**src/rtl/seq_divider_pkg.sv**
```systemverilog
// -----------------------------------------------------------------------------
// seq_divider_pkg
// Shared definitions for the sequential restoring divider:
//   state_t    - controller state encoding (IDLE / CALC / DONE)
//   cnt_width  - width of the iteration counter for an n-bit divider
// -----------------------------------------------------------------------------
package seq_divider_pkg;

   typedef enum logic [1:0] {
      IDLE = 2'd0,
      CALC = 2'd1,
      DONE = 2'd2
   } state_t;

   // Counter must be able to hold the value n itself.
   function automatic int cnt_width(input int n);
      return $clog2(n + 1);
   endfunction

endpackage

```
**src/rtl/seq_divider_if.sv**
```systemverilog
// -----------------------------------------------------------------------------
// seq_divider_if
// Request/result bundle of the sequential divider.
//   start        requester -> divider  begin a divide (sampled in IDLE)
//   dividend     requester -> divider  unsigned dividend, n bits
//   divisor      requester -> divider  unsigned divisor, n bits
//   busy         divider -> requester  operation in progress
//   done         divider -> requester  one-cycle result-valid pulse
//   quotient     divider -> requester  unsigned quotient, n bits
//   remainder    divider -> requester  unsigned remainder, n bits
//   div_by_zero  divider -> requester  divisor was zero
// master = requester side, slave = divider side.
// -----------------------------------------------------------------------------
interface seq_divider_if #(parameter int n = 8);
   import seq_divider_pkg::*;

   logic         start;
   logic [n-1:0] dividend;
   logic [n-1:0] divisor;
   logic         busy;
   logic         done;
   logic [n-1:0] quotient;
   logic [n-1:0] remainder;
   logic         div_by_zero;

   modport master (
      output start, dividend, divisor,
      input  busy, done, quotient, remainder, div_by_zero
   );

   modport slave (
      input  start, dividend, divisor,
      output busy, done, quotient, remainder, div_by_zero
   );

endinterface

```
**src/rtl/seq_divider_add_sub.sv**
```systemverilog
// -----------------------------------------------------------------------------
// rca_add_sub
// n-bit ripple-carry adder/subtractor.
//   a, b      operands
//   con       1 = subtract (b is inverted), 0 = add
//   cin       carry in (XORed with con, so con=1/cin=0 yields a + ~b + 1)
//   sum       n-bit result
//   cout      carry out of the top bit (1 on subtract means a >= b)
//   b_comp    conditioned b actually fed to the adder
//   cin_comp  conditioned carry actually fed to bit 0
// -----------------------------------------------------------------------------
module rca_add_sub #(
   parameter int n = 8
) (
   input  logic [n-1:0] a,
   input  logic [n-1:0] b,
   input  logic         con,
   input  logic         cin,
   output logic [n-1:0] sum,
   output logic         cout,
   output logic [n-1:0] b_comp,
   output logic         cin_comp
);
   import seq_divider_pkg::*;

   logic [n:0] carry;

   // Operand conditioning followed by the ripple-carry chain.
   always_comb begin
      if (con) begin
         b_comp = ~b;
      end else begin
         b_comp = b;
      end
      cin_comp = cin ^ con;
      carry    = {(n + 1){1'b0}};
      sum      = {n{1'b0}};
      carry[0] = cin_comp;
      for (int i = 0; i < n; i++) begin
         sum[i]       = a[i] ^ b_comp[i] ^ carry[i];
         carry[i + 1] = (a[i] & b_comp[i]) | (carry[i] & (a[i] ^ b_comp[i]));
      end
      cout = carry[n];
   end

endmodule

```
**src/rtl/seq_divider.sv**
```systemverilog
// -----------------------------------------------------------------------------
// seq_divider
// Iterative unsigned restoring divider, one quotient bit per clock. Trial
// subtractions are performed by an rca_add_sub instance.
//   clk  system clock, rising edge
//   rst  synchronous active-high reset
//   bus  seq_divider_if.slave (start/operands in, busy/done/results out)
// Divide by zero finishes in one edge with quotient all ones, remainder =
// dividend and div_by_zero set.
// -----------------------------------------------------------------------------
module seq_divider
   import seq_divider_pkg::*;
#(
   parameter int n = 8
) (
   input  logic         clk,
   input  logic         rst,
   seq_divider_if.slave bus
);

   localparam int cw = cnt_width(n);
   localparam logic [cw-1:0] cnt_one  = {{(cw - 1){1'b0}}, 1'b1};
   localparam logic [cw-1:0] cnt_load = cw'(n);

   state_t        state;
   state_t        next_state;
   logic [n-1:0]  r;
   logic [n-1:0]  q;
   logic [n-1:0]  d;
   logic [cw-1:0] count;
   logic          busy_flag;
   logic          done_flag;
   logic          dbz_flag;

   logic          msb_out;
   logic [n-1:0]  rs;
   logic [n-1:0]  qs;
   logic [n-1:0]  diff;
   logic          cout;
   logic          take;

   // Trial subtraction rs - d.
   rca_add_sub #(.n(n)) u_add_sub (
      .a        (rs),
      .b        (d),
      .con      (1'b1),
      .cin      (1'b0),
      .sum      (diff),
      .cout     (cout),
      .b_comp   (),
      .cin_comp ()
   );

   // Shift {R,Q} left and decide whether the trial subtraction is kept.
   // A bit shifted out of R means the partial remainder exceeds d, so the
   // n-bit difference is exact even though cout is 0.
   always_comb begin
      msb_out = r[n-1];
      rs      = {r[n-2:0], q[n-1]};
      qs      = {q[n-2:0], 1'b0};
      take    = msb_out | cout;
   end

   // Controller next-state logic.
   always_comb begin
      next_state = state;
      case (state)
         IDLE: begin
            if (bus.start) begin
               if (bus.divisor != {n{1'b0}}) begin
                  next_state = CALC;
               end else begin
                  next_state = DONE;
               end
            end else begin
               next_state = IDLE;
            end
         end
         CALC: begin
            if (count == cnt_one) begin
               next_state = DONE;
            end else begin
               next_state = CALC;
            end
         end
         DONE:    next_state = IDLE;
         default: next_state = IDLE;
      endcase
   end

   // State, status flags and datapath registers.
   always_ff @(posedge clk) begin
      if (rst) begin
         state     <= IDLE;
         busy_flag <= 1'b0;
         done_flag <= 1'b0;
         dbz_flag  <= 1'b0;
         r         <= {n{1'b0}};
         q         <= {n{1'b0}};
         d         <= {n{1'b0}};
         count     <= {cw{1'b0}};
      end else begin
         state     <= next_state;
         busy_flag <= (next_state != IDLE);
         done_flag <= (next_state == DONE);
         case (state)
            IDLE: begin
               if (bus.start) begin
                  if (bus.divisor != {n{1'b0}}) begin
                     r        <= {n{1'b0}};
                     q        <= bus.dividend;
                     d        <= bus.divisor;
                     count    <= cnt_load;
                     dbz_flag <= 1'b0;
                  end else begin
                     r        <= bus.dividend;
                     q        <= {n{1'b1}};
                     dbz_flag <= 1'b1;
                  end
               end
            end
            CALC: begin
               count <= count - cnt_one;
               if (take) begin
                  r <= diff;
                  q <= qs | {{(n - 1){1'b0}}, 1'b1};
               end else begin
                  r <= rs;
                  q <= qs;
               end
            end
            default: begin
               count <= count;
            end
         endcase
      end
   end

   assign bus.busy        = busy_flag;
   assign bus.done        = done_flag;
   assign bus.div_by_zero = dbz_flag;
   assign bus.quotient    = q;
   assign bus.remainder   = r;

endmodule

```
**src/flat_wrapper.sv**
```systemverilog
// flat-port wrapper written by rule: the top's interface ports become plain ports
module seq_divider_flat import seq_divider_pkg::*;
#(
   parameter int n = 8
)
  (clk, rst, bus_start, bus_dividend, bus_divisor, bus_busy, bus_done, bus_quotient, bus_remainder, bus_div_by_zero);
  seq_divider_if #(.n(n)) bus_i ();
  input  logic clk;
  input  logic rst;
  input wire logic [$bits(bus_i.start)-1:0] bus_start;
  input wire logic [$bits(bus_i.dividend)-1:0] bus_dividend;
  input wire logic [$bits(bus_i.divisor)-1:0] bus_divisor;
  output wire logic [$bits(bus_i.busy)-1:0] bus_busy;
  output wire logic [$bits(bus_i.done)-1:0] bus_done;
  output wire logic [$bits(bus_i.quotient)-1:0] bus_quotient;
  output wire logic [$bits(bus_i.remainder)-1:0] bus_remainder;
  output wire logic [$bits(bus_i.div_by_zero)-1:0] bus_div_by_zero;
  assign bus_i.start = bus_start;
  assign bus_i.dividend = bus_dividend;
  assign bus_i.divisor = bus_divisor;
  assign bus_busy = bus_i.busy;
  assign bus_done = bus_i.done;
  assign bus_quotient = bus_i.quotient;
  assign bus_remainder = bus_i.remainder;
  assign bus_div_by_zero = bus_i.div_by_zero;
  seq_divider #(.n(n)) u_core (.clk(clk), .rst(rst), .bus(bus_i));
endmodule
```
**config.mk**
```make
export PLATFORM = ihp-sg13g2
export DESIGN_NAME = seq_divider_flat
export DESIGN_NICKNAME = d
export VERILOG_FILES = /design/src/rtl/seq_divider_pkg.sv /design/src/rtl/seq_divider_if.sv /design/src/rtl/seq_divider_add_sub.sv /design/src/rtl/seq_divider.sv /design/src/flat_wrapper.sv
export SDC_FILE = /design/constraint.sdc
export NUM_CORES = 1
export LEC_CHECK = 0
export BUFFER_PORTS_ARGS = -buffer_cell sg13g2_buf_2
export CAP_MARGIN = 0
export CORE_MARGIN = 17
export CORE_UTILIZATION = 50
export CTS_BUF_LIST = sg13g2_buf_2
export DETAILED_ROUTE_END_ITERATION = 6
export PLACE_DENSITY = 0.77
export SLEW_MARGIN = 5
export SYNTH_ARGS = -nofsm -noshare
export SYNTH_HDL_FRONTEND = slang
export SYNTH_SLANG_ARGS = --single-unit
```
**constraint.sdc**
```tcl
create_clock -name clk -period 1.25 [get_ports clk]
set_input_delay 0 -clock clk [delete_from_list [all_inputs] [get_ports clk]]
set_output_delay 0 -clock clk [all_outputs]
set_load 0.02 [all_outputs]
```
==> metrics.txt, run 1 <==
failing checks=setup timing; via count=2066; # IOs=38; post-route Metal2 wirelength=4217 um; Post-DRT Antenna Nets=0; Tapcells=0; Crit Path Category=reg2reg; total track usage=7.929%; RSZ-0062 raised after global routing=yes; Crit Path Max Fanout=4; ratio of cells with drive above 1 in the final layout=18.65%; Worst Hold Class=in2reg; max-fanout violation count=0; hpwl dp=5704 um; syn_area_per_cell=14.97 um^2; upper clock frequency limit=0.6737 GHz; wire per inst=21.33 um; Yosys warning count=1; Chip Height=117.5 um; cell count after synthesis=233; row count=21; GP Congestion=0.4711; fin area=4746 um^2; Root Buffer=buf_2; first-pass GRT wire length=12240 um; initial antenna violation count=0; Num Clock Sinks=32; clk_skew=0.01223 ns; PortBufs=37; number of global-route vias before repair=2033; CTS tree=built; Netlist cell types=27; Slew @ Worst Pin=0.2591 ns; Antenna Cells=0; GRT overflow=0; Vias/cell=5.584; Final #Nets=384; Slew Limit Fails=0; Max-slew headroom=89.67%; Initial DRC Count=105; Synth Register Bits=32; DRC errors left=0; min setup slack post-route=-0.2344 ns; pwr dens=598.0 nW/um^2; fin crit share=118.8%; # setup viols final=9; WL Metal3=3207 um; Final Hold Fails=0; area of the die=13810 um^2; Initial Util=52.93%; clk slew on worst S/H paths=0.06 ns; Layout fillers=310; Seq/Total Area, Yosys=44.93%; status=finished, violations left; largest net degree at the start of global routing=9; max-cap violation count=0; leak pwr=145.6 nW; Metal4 routed WL=468 um; Storage cell area=1575 um^2; setup TNS=-1.794 ns; DR pass1 iterations=4; TritonCTS Buffers=9; Startpoint Class=flip-flop; Clock Path Buffers=2; Horiz. Die Dim=117.5 um; final WL=7893 um; Cell Area, Synth=3489 um^2; placed inst area=4220 um^2; Final Critical Period=1.484 ns; Area Overhead vs Synth=36.04%; core area=6592 um^2; Worst-Skew Late Latency=0.25 ns; CP Capture Type=flip-flop; Worst Path Required=1.34 ns; area occupied by multi-input gates=1733 um^2; Highest Signal Layer=Metal4; peak supply drop=4528 uV; Crit path arrival time=1.58 ns; H-Tree Depth=3
## state kept, by name, indices dropped and copies added, names as in the netlist
name,count
u_core.bus.div_by_zero,1
u_core.bus.busy,1
u_core.state,2
u_core.bus.remainder,8
u_core.count,4
u_core.d,8
u_core.bus.quotient,8
## final timing paths
kind	slack, ns	cells after the start	from	endpoint
hold reg to reg	0.32	2	u_core.bus.div_by_zero$_SDFFE_PP0P_	u_core.bus.div_by_zero$_SDFFE_PP0P_
hold / removal	0.03	3	bus_dividend[3]	u_core.bus.quotient[3]$_SDFFE_PP0P_
setup / recovery	-0.23	8	u_core.d[1]$_SDFFE_PP0P_	u_core.bus.remainder[0]$_SDFFE_PP0P_
setup reg to reg	-0.23	8	u_core.d[1]$_SDFFE_PP0P_	u_core.bus.remainder[0]$_SDFFE_PP0P_
## repair_timing
| item | 4_1_cts | 5_1_grt |
|---|---|---|
| setup buffers | 11 | 5 |
| endpoints found under the hold margin | 13 | 2 |
| hold buffers | 12 | 2 |
| pin swaps | 10 | 13 |
| setup endpoints to repair | 9 | 16 |
| gates resized for setup | 1 | 10 |
## cell usage in the layout (no fill, tap or decap), types with 10 or more instances in the layout
master         instances
inv_1                 18
nand2_1               26
buf_1                 46
nor2_1                15
o21ai_1               19
tiehi                 32
a21oi_1               22
dlygate4sd3_1         14
nor2b_1               10
buf_2                 56
dfrbpq_1              28
a221oi_1              10
## cells in the mapped netlist (all sizes together)
cell / count / area (um^2)
dfrbpq: 32 / 1568
nand2: 27 / 196.0
a21oi: 23 / 208.7
o21ai: 19 / 172.4
inv: 18 / 97.98
nor2: 15 / 108.9
buf: 12 / 119.8
nor2b: 12 / 112.5
a221oi: 10 / 145.2
nand3: 9 / 81.65
xnor2: 8 / 116.1
a22oi: 6 / 65.09
mux2: 6 / 108.9
or2: 6 / 54.43
nand2b: 5 / 45.36
nor3: 4 / 36.29
xor2: 4 / 58.06
a21o: 3 / 38.10
and2: 3 / 27.22
and3: 3 / 38.10
nor4: 3 / 32.66
nand3b: 2 / 25.40
or3: 2 / 25.40
tiehi: 1 / 7.258
## per-stage QoR
stage | hold WS (ns) | power (W) | worst slack [ns] | utilization (%) | instances
final | 0.02702 | 0.002838 | -0.2344 | 72.01 | 370
after global routing | 0.001637 | 0.003002 | -0.3341 | 72.01 | 370
after CTS | 0.01062 | 0.002809 | -0.1485 | 70.52 | 367
after detailed placement | 0.1826 | 0.002256 | -0.2021 | 64.02 | 328
after global placement | 0.1797 | 0.002236 | -0.1043 | 64.02 | 328
after floorplan | 0.1058 | 0.002043 | -0.08647 | - | 264
## kinds of logic (layout without fill, tap and decap cells)
family	Yosys count	in the layout	synth area share, %
simple gates	91	91	22.47
compound gates	61	61	18.04
flops	32	32	44.93
buf+inv	30	136	6.241
xor+xnor	12	12	4.993
mux	6	6	3.120
other cells	1	32	0.2080
## layout make-up
class | instances | share of cell area (%)
timing repair buffer | 102 | 20.30
multi-input combinational | 170 | 36.51
inverter | 18 | 2.064
sequential | 32 | 33.18
tie | 32 | 4.893
clock buffer | 16 | 3.058
## metal layers
metal,global-route usage [%],vias to the layer above
Metal5,0,-
Metal4,0.2059,0
Metal3,12.05,78
Metal2,20.56,928
Metal1,-,1060
## worst max-delay path: stages (launching register included)
cell and delay (ns):
dfrbpq_2 0.20, nand2b_1 0.10, a221oi_1 0.22, o21ai_1 0.14
a21o_1 0.16, nand3_1 0.11, nand3_1 0.14, xnor2_1 0.12
a221oi_1 0.14
## report_power, final
| part | internal, W | total, W | switching, W |
|---|---|---|---|
| clock | 0.000247 | 0.000498 | 0.000251 |
| combinational | 0.000357 | 0.000773 | 0.000416 |
| sequential | 0.00152 | 0.00157 | 0.0000475 |
| total | 0.00212 | 0.00284 | 0.000714 |
(Power assumes the default switching activity.)
==> inputs of run 2 (changes only) <==
CELL_PAD_IN_SITES_DETAIL_PLACEMENT = 0   (was default)
CELL_PAD_IN_SITES_GLOBAL_PLACEMENT = 1   (was default)
CORE_UTILIZATION = 42   (was 50)
PLACE_DENSITY = default   (was 0.77)
PLACE_DENSITY_LB_ADDON = 0.1   (was default)
SYNTH_HIERARCHICAL = 1   (was default)
==> metrics.txt, run 2 <==
Root Buffer=buf_2; wire per inst=20.33 um; Horiz. Die Dim=132.3 um; # setup viols final=9; max-fanout violation count=0; clk_skew=0.01795 ns; row count=25; largest net degree at the start of global routing=17; Tapcells=0; syn_area_per_cell=15.13 um^2; placed inst area=4917 um^2; Yosys warning count=5; Initial Util=43.82%; Layout fillers=552; min setup slack post-route=-0.5342 ns; clk slew on worst S/H paths=0.06 ns; Crit Path Max Fanout=8; CTS tree=built; Crit Path Category=reg2reg; Num Clock Sinks=32; pwr dens=449.6 nW/um^2; # IOs=38; peak supply drop=5113 uV; r2r endpoint=u_core/bus.remainder[6]$_SDFFE_PP0P_; hpwl dp=6713 um; Slew @ Worst Pin=0.2419 ns; Slew Limit Fails=0; H-Tree Depth=3; pre-CTS WS=-0.5462 ns; Post-DRT Antenna Nets=0; upper clock frequency limit=0.5605 GHz; Worst-Skew Late Latency=0.25 ns; CP endpoint=u_core/bus.remainder[6]$_SDFFE_PP0P_; total track usage=6.991%; Startpoint Class=flip-flop; first-pass GRT wire length=13810 um; Max-slew headroom=90.35%; CP Capture Type=flip-flop; fin area=5405 um^2; Reg2Reg Depth=14; ratio of cells with drive above 1 in the final layout=18.40%; Final #Nets=439; Worst Setup SP=u_core/bus.quotient[7]$_SDFFE_PP0P_; DRC errors left=0; max-cap violation count=0; GP Congestion=0.4868; TritonCTS Buffers=9; Initial DRC Count=144; most frequent cells in the layout=buf_1 (57), buf_2 (55), tiehi (33); Cell Area, Synth=4055 um^2; fin crit share=142.7%; area occupied by multi-input gates=2212 um^2; WHS=0.02510 ns; leak pwr=260.9 nW; GRT overflow=0; status=finished, violations left; Antenna Cells=0; initial antenna violation count=0; number of global-route vias before repair=2334; worst r2r src=u_core/bus.quotient[7]$_SDFFE_PP0P_; Crit path arrival time=1.91 ns; via count=2256; PortBufs=37; final WL=8618 um; Clock Path Buffers=2; Worst Hold Class=in2reg; R2R setup slack=-0.53 ns; DR pass1 iterations=4; Vias/cell=5.321; area of the die=17490 um^2; Worst Path Required=1.37 ns; RSZ-0062 raised after global routing=yes; Chip Height=132.3 um; cell count after synthesis=268; core area=9253 um^2; Area Overhead vs Synth=33.29%; leading cell type in the layout, fill and taps excluded=buf_1; Storage cell area=1573 um^2; Final Hold Fails=0; Final Critical Period=1.784 ns; failing checks=setup timing
[run 2: area by class of cell]
type	instances	share of cell area (%)
Clock buffer	15	2.518
Timing Repair Buffer	116	20.21
Sequential cell	32	29.10
Multi-Input combinational cell	202	40.92
Tie cell	39	5.237
Inverter	20	2.014
[run 2: how the worst min path moves through the flow]
stage                                            end           start  depth (start not counted)
final                     u_core/state[1]$_SDFF_PP0_       bus_start                          4
after detailed placement    u_core/d[6]$_SDFFE_PP0P_  bus_divisor[6]                          3
after floorplan             u_core/d[7]$_SDFFE_PP0P_  bus_divisor[7]                          2
after global routing      u_core/state[1]$_SDFF_PP0_       bus_start                          4
after global placement      u_core/d[6]$_SDFFE_PP0P_  bus_divisor[6]                          3
after CTS                 u_core/state[1]$_SDFF_PP0_       bus_start                          4
[run 2: per-layer routing]
metal	wire [um]	vias to the layer above	GRT usage, %
Metal1	-	1228	-
Metal2	4843	994	17.97
Metal3	3654	34	10.86
Metal4	120	0	0
Metal5	0	-	0
[run 2: worst max-delay path: stages (launching register included)]
cell and delay, ns:
dfrbpq_2 0.20, nor2b_1 0.08, nor4_2 0.17, o21ai_1 0.12, nand3_1 0.07, buf_1 0.08
nand2_2 0.05, a221oi_1 0.16, or4_1 0.16, a21oi_2 0.08, nor2_2 0.08, buf_8 0.10
mux2_1 0.16, a22oi_1 0.09, o21ai_1 0.06
[run 2: what timing repair did]
| action | in CTS | in global routing |
|---|---|---|
| pin swaps | 7 | 10 |
| endpoints found under the setup margin | 9 | 9 |
| gates resized for setup | 2 | 1 |
| hold buffers | 17 | 0 |
| hold endpoints to repair | 23 | 0 |
| setup buffers | 3 | 4 |
[run 2: metrics by stage]
| step | util, % | setup TNS, ns | power [W] | instances |
|---|---|---|---|---|
| finish | 58.41 | -4.608 | 0.002430 | 424 |
| global route | 58.41 | -5.740 | 0.002543 | 424 |
| CTS | 57.98 | -4.418 | 0.002440 | 420 |
| detailed placement | 53.14 | -4.569 | 0.001921 | 385 |
| global placement | 53.14 | -4.176 | 0.001915 | 385 |
| floorplan | - | -4.121 | 0.001796 | 305 |
[run 2: report_power, final]
part	switching, W	internal [W]	total, W
Sequential	0.0000339	0.00146	0.00149
Clock	0.000254	0.000232	0.000486
Combinational	0.000242	0.000209	0.000451
==> inputs of run 3 (changes only) <==
REMOVE_ABC_BUFFERS = 1   (was default)
==> metrics.txt, run 3 (synthesized netlist as in run 2, its figures left out) <==
Layout fillers=535; # IOs=38; Antenna Cells=0; DR pass1 iterations=4; status=finished, violations left; Worst Path Required=1.39 ns; clock share of power=16.5%; clk slew on worst S/H paths=0.05 ns; clk_skew=0.01106 ns; Clock Path Buffers=2; Final Hold Fails=0; first-pass GRT wire length=14360 um; Tapcells=0; wire per inst=20.99 um; Crit path arrival time=1.95 ns; hpwl dp=6940 um; Post-DRT Antenna Nets=0; Num Clock Sinks=32; WL Metal3=4026 um; max-fanout violation count=0; ratio of cells with drive above 1 in the final layout=16.04%; GRT overflow=0; PortBufs=37; GP Congestion=0.4906; Pint=0.001809 W; number of global-route vias before repair=2376; Final #Nets=445; H-Tree Depth=3; Comb pwr share=19.5%; peak supply drop=5060 uV; Horiz. Die Dim=132.3 um; row count=25; Worst-Skew Late Latency=0.26 ns; via count=2324; Final Critical Period=1.815 ns; RSZ-0062 raised after global routing=yes; sw frac=22.44%; failing checks=setup timing; CTS tree=built; post-layout util=57.96%; Metal4 routed WL=241 um; leading cell type in the layout, fill and taps excluded=buf_1; largest net degree at the start of global routing=17; Slew Limit Fails=0; final WL=8899 um; Vias/cell=5.481; initial antenna violation count=0; post-route Metal2 wirelength=4632 um; area of the die=17490 um^2; total track usage=7.281%; Crit Path Category=reg2reg; Root Buffer=buf_2; core area=9253 um^2; max-cap violation count=0; net switching power figure=0.0005232 W; most frequent cells in the layout=buf_1 (64), buf_2 (49), tiehi (33); Seq pwr share=64.0%; DRC errors left=0; Max-slew headroom=89.14%; Worst Hold Class=in2reg; Slew @ Worst Pin=0.2724 ns; Area Overhead vs Synth=32.26%; min setup slack post-route=-0.5654 ns; CP Capture Type=flip-flop; Chip Height=132.3 um; Crit Path Max Fanout=4; upper clock frequency limit=0.5509 GHz; fin crit share=145.2%; Initial Util=43.82%; Total Power=0.002332 W; pwr dens=434.8 nW/um^2; TritonCTS Buffers=9; Initial DRC Count=129; leak pwr=269.5 nW; # setup viols final=9; Startpoint Class=flip-flop
==> run 3: what timing repair did <==
item,in CTS,in global routing
setup buffers,6,2
hold endpoints to repair,24,0
pin swaps,7,6
endpoints found under the setup margin,9,18
gates resized for setup,3,1
hold buffers,17,0
cloned,0,0
==> run 3: power groups by stage <==
stage                     sequential [W]  clock, W  combinational (W)
after floorplan                  0.00153         0           0.000231
after global placement           0.00151         0           0.000406
after detailed placement         0.00151         0           0.000410
after CTS                        0.00149  0.000404           0.000449
after global routing             0.00150  0.000445           0.000503
final                            0.00149  0.000386           0.000454
==> run 3: final timing paths <==
check / start / endpoint / slack [ns] / cells after the start
hold reg to reg: u_core/bus.quotient[1]$_SDFFE_PP0P_ / u_core/bus.quotient[1]$_SDFFE_PP0P_ / 0.33 / 2
hold / removal: bus_start / u_core/state[1]$_SDFF_PP0_ / 0.01 / 4
setup / recovery: u_core/bus.remainder[0]$_SDFFE_PP0P_ / u_core/bus.remainder[2]$_SDFFE_PP0P_ / -0.57 / 14
setup reg to reg: u_core/bus.remainder[0]$_SDFFE_PP0P_ / u_core/bus.remainder[2]$_SDFFE_PP0P_ / -0.57 / 14
==> run 3: area by class of cell <==
| class | count | area, um^2 | area share [%] |
|---|---|---|---|
| flip-flops and latches | 32 | 1571 | 29.30 |
| repair buffers | 122 | 1129 | 21.04 |
| inverters | 20 | 108.9 | 2.030 |
| multi-input cells | 202 | 2190 | 40.83 |
| tie cells | 39 | 283.0 | 5.277 |
| clock buffers | 9 | 81.65 | 1.522 |
==> run 3: critical path, cell delays in order (launching register included) <==
cell	delay, ns
dfrbpq_1	0.19
nor2b_1	0.08
nor4_2	0.19
o21ai_1	0.12
nand3_1	0.07
buf_1	0.09
nand2_2	0.05
a221oi_1	0.14
or4_1	0.15
a21oi_2	0.08
nor2_2	0.10
buf_2	0.12
mux2_1	0.16
a22oi_1	0.08
o21ai_1	0.06
==> run 3: metrics by stage <==
step                area, um^2  hold WS [ns]  instances  worst slack (ns)  TNS (ns)
global placement          4935        0.1808        390           -0.4848    -4.180
finish                    5363       0.01262        424           -0.5654    -4.793
global route              5363      0.005893        424           -0.7066    -6.032
floorplan                 4144       0.05272        293           -0.5490    -4.779
CTS                       5347      0.004311        422           -0.5330    -4.491
detailed placement        4935        0.1879        390           -0.5418    -4.567
==> run 3: metal layers <==
layer / track usage [%] / vias to the layer above / part of all wire (%)
Metal5: 0 / - / 0
Metal4: 0.1073 / 0 / 2.7
Metal3: 11.55 / 51 / 45
Metal2: 18.29 / 1040 / 52
Metal1: - / 1233 / -
